**config.mk**
```make
export PLATFORM = asap7
export DESIGN_NAME = halfcycle_capture_fifo
export DESIGN_NICKNAME = d
export VERILOG_FILES = /design/src/rtl/halfcycle_capture_fifo_pkg.sv /design/src/rtl/halfcycle_capture_fifo_ram.sv /design/src/rtl/halfcycle_capture_fifo.sv
export SDC_FILE = /design/constraint.sdc
export NUM_CORES = 1
export LEC_CHECK = 0
export ABC_AREA = 1
export BUFFER_PORTS_ARGS = -buffer_cell BUFx3_ASAP7_75t_R
export CORE_MARGIN = 1
export CORE_UTILIZATION = 61
export CORNER = BC
export DETAILED_ROUTE_END_ITERATION = 12
export GPL_ROUTABILITY_DRIVEN = 0
export HOLD_SLACK_MARGIN = 8.0
export MAX_ROUTING_LAYER = M5
export PLACE_DENSITY = 0.84
export SKIP_LAST_GASP = 1
export SLEW_MARGIN = 10
export SYNTH_ARGS = -nofsm -noshare
export SYNTH_HDL_FRONTEND = slang
export SYNTH_SLANG_ARGS = --single-unit
```
**constraint.sdc**
```tcl
# times in ps, capacitances in fF
create_clock -name clk -period 490 [get_ports clk]
set_input_delay 49 -clock clk [delete_from_list [all_inputs] [get_ports clk]]
set_output_delay 49 -clock clk [all_outputs]
set_load 1 [all_outputs]
```
**src/rtl/halfcycle_capture_fifo_pkg.sv**
```systemverilog
// Shared capture-side definitions: the clog2 helper used for pointer and level widths.
// The capture FIFO and the later transmit-side blocks both import this package.
package halfcycle_capture_fifo_pkg;

    function automatic int clog2(input int value);
        int result;
        result = 0;
        while ((1 << result) < value) begin
            result = result + 1;
        end
        return result;
    endfunction

    function automatic bit is_pow2(input int value);
        return (value > 0) && ((value & (value - 1)) == 0);
    endfunction

endpackage

```
**src/rtl/halfcycle_capture_fifo_ram.sv**
```systemverilog
// capture_ram: DEPTH x WIDTH storage with one posedge write port and one asynchronous read port.
// The storage has no reset; its contents only matter where level says a word is valid.
module capture_ram #(
    parameter int WIDTH = 32,
    parameter int DEPTH = 4,
    parameter int AW    = 2
) (
    input  logic             clk,
    input  logic             wr_en,
    input  logic [AW-1:0]    wr_addr,
    input  logic [WIDTH-1:0] wr_data,
    input  logic [AW-1:0]    rd_addr,
    output logic [WIDTH-1:0] rd_data
);

    logic [WIDTH-1:0] mem [DEPTH];

    always_ff @(posedge clk) begin
        if (wr_en) begin
            mem[wr_addr] <= wr_data;
        end
    end

    assign rd_data = mem[rd_addr];

endmodule

```
**src/rtl/halfcycle_capture_fifo.sv**
```systemverilog
// Posedge receiver for words launched on the falling edge; DEPTH-entry FIFO with sticky overflow.
// Optional HALFCYCLE_DROP_COUNT_EN adds a saturating dropped-word counter and its drop_count port.
module halfcycle_capture_fifo
    import halfcycle_capture_fifo_pkg::*;
#(
    parameter int WIDTH = 32,
    parameter int DEPTH = 4,
    parameter int CNT_W = 8
) (
    input  logic                     clk,
    input  logic                     reset,
    input  logic                     src_valid,
    input  logic [WIDTH-1:0]         src_data,
    output logic                     src_ready,
    output logic                     out_valid,
    output logic [WIDTH-1:0]         out_data,
    input  logic                     out_ready,
    output logic [clog2(DEPTH):0]    level,
    output logic                     overflow,
    input  logic                     ovf_clr
`ifdef HALFCYCLE_DROP_COUNT_EN
    ,
    output logic [CNT_W-1:0]         drop_count
`endif
);

    localparam int AW = clog2(DEPTH);
    localparam int LW = AW + 1;

    if (!is_pow2(DEPTH) || DEPTH < 2) begin : g_depth_check
        $error("halfcycle_capture_fifo: DEPTH must be a power of two and >= 2");
    end
    if (CNT_W < 1) begin : g_cnt_check
        $error("halfcycle_capture_fifo: CNT_W must be at least 1");
    end

    logic [AW-1:0] wr_ptr;
    logic [AW-1:0] rd_ptr;
    logic          push;
    logic          pop;
    logic          drop;

    // Flags decode only the registered level so neither ready nor valid has an input path.
    assign src_ready = (level != LW'(DEPTH));
    assign out_valid = (level != '0);
    assign push      = src_valid && src_ready;
    assign pop       = out_valid && out_ready;
    assign drop      = src_valid && !src_ready;

    capture_ram #(
        .WIDTH (WIDTH),
        .DEPTH (DEPTH),
        .AW    (AW)
    ) u_ram (
        .clk     (clk),
        .wr_en   (push),
        .wr_addr (wr_ptr),
        .wr_data (src_data),
        .rd_addr (rd_ptr),
        .rd_data (out_data)
    );

    always_ff @(posedge clk) begin
        if (reset) begin
            wr_ptr <= '0;
            rd_ptr <= '0;
            level  <= '0;
        end else begin
            if (push) begin
                wr_ptr <= wr_ptr + 1'b1;
            end
            if (pop) begin
                rd_ptr <= rd_ptr + 1'b1;
            end
            if (push && !pop) begin
                level <= level + 1'b1;
            end else if (pop && !push) begin
                level <= level - 1'b1;
            end
        end
    end

    // A drop in the same cycle as ovf_clr keeps the flag set.
    always_ff @(posedge clk) begin
        if (reset) begin
            overflow <= 1'b0;
        end else if (drop) begin
            overflow <= 1'b1;
        end else if (ovf_clr) begin
            overflow <= 1'b0;
        end
    end

`ifdef HALFCYCLE_DROP_COUNT_EN
    always_ff @(posedge clk) begin
        if (reset) begin
            drop_count <= '0;
        end else if (ovf_clr) begin
            drop_count <= drop ? CNT_W'(1) : '0;
        end else if (drop && (drop_count != '1)) begin
            drop_count <= drop_count + 1'b1;
        end
    end
`endif

endmodule

```
==> results of run 1 <==
-- layout make-up --
class / instances / share of cell area, %
Clock buffer: 32 / 4.95
Multi-Input combinational cell: 458 / 42.1
Inverter: 12 / 0.558
Timing Repair Buffer: 111 / 9.27
Tap cell: 88 / 2.59
Sequential cell: 138 / 40.5
-- cells in the mapped netlist (all sizes together) --
cell,count
OA21,67
INV,12
AO21,193
OR2,2
AND2,3
AND3,6
NOR3,1
NAND2,105
XOR2,1
NOR2,72
OAI21,3
BUF,46
DFFHQN,138
AOI21,3
NAND3,2
-- routing by layer --
layer  vias to the layer above  wire, um  track usage (%)
M5                           0        48             3.50
M2                        3135       588             21.9
M3                         279       726             19.6
M1                        2358         -                -
M6                           0         0                -
M7                           -         0                -
M4                          62       110             2.63
-- worst max-delay path: cells and delay by family (launching register included) --
kind / cells / cell delay (ps)
buffers and inverters: 2 / 63
AO/OA/AOI/OAI: 2 / 59
flip-flops: 1 / 41
AND/OR/NAND/NOR: 1 / 12
-- kinds of logic (layout without fill, tap and decap cells) --
group	after synthesis	in the layout	synth area share, %
DFF	138	138	46.0
AOI/OAI and AO/OA	266	266	27.9
and+or+nand+nor	191	191	19.6
xor gates and xnor gates	1	1	0.183
buffers and inverters	58	155	6.30
-- power groups by stage --
| stage | Combinational [mW] | Clock (mW) | Sequential, mW |
|---|---|---|---|
| floorplan | 0.551 | 0 | 0.871 |
| global placement | 0.665 | 0 | 0.879 |
| detailed placement | 0.673 | 0 | 0.882 |
| CTS | 0.683 | 0.419 | 0.870 |
| global route | 0.712 | 0.433 | 0.880 |
| finish | 0.681 | 0.416 | 0.870 |
-- repair_timing --
item,in CTS,in global routing
setup endpoints to repair,0,0
hold endpoints to repair,133,0
hold buffers,35,0
-- flip-flops by register name, indices dropped and copies added, names as in the netlist, named ones only --
signal     flops
u_ram.mem    128
level          3
rd_ptr         2
wr_ptr         2
overflow       1
-- stage by stage --
step	hold WS [ps]	utilization (%)	instance area, um2	total power [mW]	cells
detailed placement	44.0	64.7	91.8	1.55	772
finish	15.1	70.0	99.2	1.97	839
global placement	44.1	64.7	91.8	1.54	772
floorplan	43.3	-	87.4	1.42	654
global route	12.4	70.0	99.2	2.03	839
CTS	13.2	70.0	99.2	1.97	839
-- how the worst max path moves through the flow --
stage	to
final	out_data[31]
after global routing	out_data[16]
after CTS	out_data[31]
after detailed placement	u_ram.mem[0][14]
after global placement	u_ram.mem[2][17]
after floorplan	u_ram.mem[3][10]
==> results.md, run 1 <==
- Run status: finished clean
- Switching share of power: ~28%
- DRC viols: 0
- F_max: roughly 3000 MHz
- Die area: between 150 and 200 um2
- Arrival time worst endpoint: roughly 280 ps
- Port buffer count: 74
- Internal reg-to-reg setup slack: 188 ps
- DR pass1 iterations: 3
- Peak VDD IR: around 4400 uV
- Part of the power in the clock network: about a fifth
- Setup TNS: 0 ps
- Worst EP required: 441 ps
- Sw power: 559 uW
- Worst Reg-to-Reg Cells: 6
- Hold Crit Start: src_valid
- Crit path capture type: output port
- Root Driver: BUFx4
- Worst-Skew Late Latency: ~61 ps
- RSZ-0062 raised after global routing: false
- R2R Path Start: level[1]
- Reg-to-reg critical path endpoint: u_ram.mem[2][11]
- Pwr dens: between 15,000 and 20,000 mW/mm2
- Comb pwr share: around a third
- Fill cells: a little over 700
- Area of the mapped netlist: between 80 and 90 um2
- Final Setup Violations: 0
- Final Hold Fails: 0
- Yosys warns: 1
- Max FO, Critical Path: 64
- CTS tree: built
- Post-synthesis sequential area ratio: 46.0%
- Max_cap viols: 0
- Post-synth cell types: 21
- Worst path most repeated cell: AO21x1
- Yosys top cell by area: DFFHQNx1
- Layout cell share with drive strength beyond 1: 29.8%
- Register Area: 40.2 um2
- Via density: slightly below 7
- Period utilisation layout: between 60% and 70%
- Flop pwr share: between 40% and 50%
- Clk sink count: 138
- # H-tree levels: 4
- Most frequent cells in the layout: AO21x1, DFFHQNx1, NAND2x1
- Post-route ant nets: 0
- Total CTS buffers: 17
- CP Launch Type: register
- Clock transition at the registers of the reported paths: around 11 ps
- Largest net degree at the start of global routing: 66
- Final slew viol count: 0
- Core Footprint: 142 um2
- Setup ws final: 162 ps
- Synth Area per Inst: between 0.1 and 0.15 um2
- Clk_skew: 3.78 ps
- Leak Pwr: 59.8 nW
- Grt total ovfl: 0
- Post-Syn Nets: approximately 690
- Via count: 5,834
- I/O Pins: 75
- Top cells by area, synth: DFFHQNx1, AO21x1, NAND2x1
- Multi-input gate area in the final layout: between 40 and 50 um2
- Critical path class: register to output port
- Post-Synthesis Cells: ~650
- DRT Wirelength: approximately 1500 um
- Number of synthesized register bits: ~140
- Resized cells post-CTS: 0
- Crit path max-delay cell type: INVx2
- CTS Buffer Depth: 2
- Postcts setup bufs: 0
- DP Wirelength: slightly below 900 um
- Tmin final: around 330 ps
- Worst min path class: primary input to register
- Inserted Diodes: 0
- Crit-path cells: INVx2, AO21x1, AO21x1, NAND2x1, BUFx3
- Hold path depth: 3
- Int Pwr: ~1.4 mW
- Slew HR: under 10%
- GRT Util Overall: roughly 13%
- First-pass GRT wire length: 2520 um
- Worst slack, placed: around 210 ps
- Row count: 44
- Die boundary width: about 14 um
- Iteration-0 DRC Markers: ~220
- WL/cell: approximately 1.8 um
- Effective utilization at floorplan: between 60% and 70%
- Number of global-route vias before repair: 5,685
- Die height: roughly 14 um
- Synth-to-Final Area Change: 13.5%
- Commonest non-fill, non-tap cell in the layout: AO21x1
- # nets final: 775
- Largest stage delay, worst path: roughly 48 ps
- Slew @ Worst Pin: between 200 and 300 ps
- Worst hold endpoint: overflow
- Post-synth top area share: ~46%
Note: power is estimated with default switching activity, not from simulation.
==> run 2, diff against run 1 <==
- CORE_UTILIZATION: 61 -> 59
- PLACE_DENSITY: 0.84 -> 0.82
- clock period: 490 -> 330 ps (I/O delays scaled with it)
==> results.md, run 2 (synthesized netlist as in run 1, its figures left out) <==
- Clk_skew: 4.62 ps (was 3.78 ps)
- Worst-Skew Late Latency: 62 ps (was 61 ps)
- Largest stage delay, worst path: 72 ps (was 48 ps)
- I/O Pins: 75 (unchanged)
- Run status: finished clean (unchanged)
- Final Util: 72.3% (was 70.0%)
- Die height: 14.2 um (was 14.0 um)
- GR Util M2: 22.5% (was 21.9%)
- Via count: 5,964 (was 5,834)
- Int Pwr: 2.21 mW (was 1.41 mW)
- M4 wire len: 135 um (was 110 um)
- Grt total ovfl: 0 (unchanged)
- Final Setup Violations: 0 (unchanged)
- Most frequent cells in the layout: AO21x1, DFFHQNx1, NAND2x1 (unchanged)
- RSZ-0062 raised after global routing: false (unchanged)
- Crit-path cells: INVx1, AO21x1, AO21x1, NAND2x1, BUFx3 (was INVx2, AO21x1, AO21x1, NAND2x1, BUFx3)
- Via density: 6.75 (was 6.95)
- Post-route ant nets: 0 (unchanged)
- Tot Pwr: 3.05 mW (was 1.97 mW)
- Iteration-0 DRC Markers: 107 (was 216)
- Sw power: 842 uW (was 559 uW)
- CTS tree: built (unchanged)
- Flop pwr share: 42.3% (was 44.2%)
- Postcts setup bufs: 0 (unchanged)
- Crit path capture type: output port (unchanged)
- Setup TNS: 0 ps (unchanged)
- Layout cell share with drive strength beyond 1: 33.7% (was 29.8%)
- # H-tree levels: 4 (unchanged)
- Regs by FF count: u_ram.mem: 128 flops, level: 3 flops (unchanged)
- GR Layer Usage M4: 3.44% (was 2.63%)
- Effective utilization at floorplan: 60.8% (was 61.7%)
- Final slew viol count: 0 (unchanged)
- Grt M3 use: 19.6% (about the same)
- Max_cap viols: 0 (unchanged)
- Total CTS buffers: 17 (unchanged)
- Max FFs per register: 128 (unchanged)
- Buffers and inverters on the worst path: 2 (unchanged)
- Setup ws final: 36.4 ps (was 162 ps)
- Leak Pwr: 63.8 nW (was 59.8 nW)
- WL M2: 613 um (was 588 um)
- Root Driver: BUFx4 (unchanged)
- GRT Util Overall: 13.0% (was 12.7%)
- CTS Buffer Depth: 2 (unchanged)
- Tmin final: roughly 300 ps
- Fill cells: 704 (was 721)
- Die boundary width: 14.2 um (was 14.0 um)
- DRC viols: 0 (unchanged)
- Crit path max-delay cell type: INVx1 (was INVx2)
- Worst EP required: 297 ps (was 441 ps)
- DR pass1 iterations: 3 (unchanged)
- CP delay by family, top: buffers and inverters (unchanged)
- Grt peak-use layer: M2 (unchanged)
- Final Hold Fails: 0 (unchanged)
- Worst path most repeated cell: AO21x1 (unchanged)
- Largest net degree at the start of global routing: 65 (was 66)
- Slew @ Worst Pin: 196 ps (was 293 ps)
- Arrival time worst endpoint: 261 ps (was 279 ps)
- Clock transition at the registers of the reported paths: 11 ps (about the same)
- M3 wire len: 747 um (was 726 um)
- Commonest non-fill, non-tap cell in the layout: AO21x1 (unchanged)
- Row count: 44 (unchanged)
- Die area: 201 um2 (was 195 um2)
- Worst min path class: primary input to register (unchanged)
- WL/cell: 1.75 um (was 1.76 um)
- Max FO, Critical Path: 32 (was 64)
- Clk sink count: 138 (unchanged)
- DP Wirelength: 915 um (was 882 um)
- Critical path class: register to output port (unchanged)
- Part of the power in the clock network: 24.3% (was 21.1%)
- Synth-to-Final Area Change: 18.8% (was 13.5%)
- Biggest register: u_ram.mem (unchanged)
- Inserted Diodes: 0 (unchanged)
- Switching share of power: 27.6% (was 28.4%)
- CP Launch Type: register (unchanged)
- Slew HR: 38.8% (was 8.54%)
- First-pass GRT wire length: 2590 um (was 2520 um)
- # nets final: 819 (was 775)
- Comb pwr share: 33.4% (was 34.6%)
- Core Footprint: 144 um2 (was 142 um2)
- Peak VDD IR: 6900 uV (was 4360 uV)
- Pwr dens: 29,400 mW/mm2 (was 19,800 mW/mm2)
- Number of global-route vias before repair: 5,834 (was 5,685)
- Worst slack, placed: 76.0 ps (was 213 ps)
- Port buffer count: 74 (unchanged)
- F_max: about 3400 MHz
- Period utilisation layout: approximately nine tenths
- Internal reg-to-reg setup slack: 72 ps (was 188 ps)
- DRT Wirelength: 1550 um (was 1470 um)
-- run 2: changes by cell type in the layout (fill, tap and decap cells not counted), sizes merged --
cell and delta:
INV +1, BUF +43
-- run 2: final cells by class --
cell class                 count  area [um2]  share of cell area (%)
inverter                      12       0.554                   0.533
clock buffer                  31        5.96                    5.74
multi-input combinational    458        41.8                    40.2
clock inverter                 1      0.0729                  0.0702
sequential                   138        40.2                    38.7
timing repair buffer         155        12.7                    12.3
tap                           88        2.57                    2.47
-- run 2: through the flow --
step	instance area [um2]	std cells	hold slack, ps
floorplan	87.4	654	27.7
global placement	92.5	778	42.4
detailed placement	92.5	778	42.2
CTS	104	883	9.68
global route	104	883	9.50
finish	104	883	11.5
-- run 2: path summary, 6_finish.rpt --
kind | from | endpoint | depth (start not counted)
max | register | out_data[24] | 5
min | src_data[6] | u_ram.mem[2][6] | 4
max reg2reg | level[1] | u_ram.mem[3][25] | 6
min reg2reg | u_ram.mem[3][22] | u_ram.mem[3][22] | 2
-- run 2: power groups by stage --
stage / clock, mW / combinational, mW / sequential (mW)
after floorplan: 0 / 0.818 / 1.29
after global placement: 0 / 0.983 / 1.31
after detailed placement: 0 / 0.994 / 1.31
after CTS: 0.744 / 1.02 / 1.29
after global routing: 0.764 / 1.07 / 1.31
final: 0.740 / 1.02 / 1.29
-- run 2: layer usage --
metal,vias to the layer above,share of wire [%]
M7,-,0
M6,0,0
M5,0,3.4
M4,60,8.7
M3,301,48
M2,3157,40
M1,2446,-
-- run 2: what timing repair did --
action	CTS	global route
endpoints found under the hold margin	136	0
resized for setup	0	0
hold buffers	73	0
-- run 2: tightest hold or removal path, cell delays in order --
cell    delay [ps]
BUFx2           10
BUFx3           11
BUFx2           14
AO21x1          15
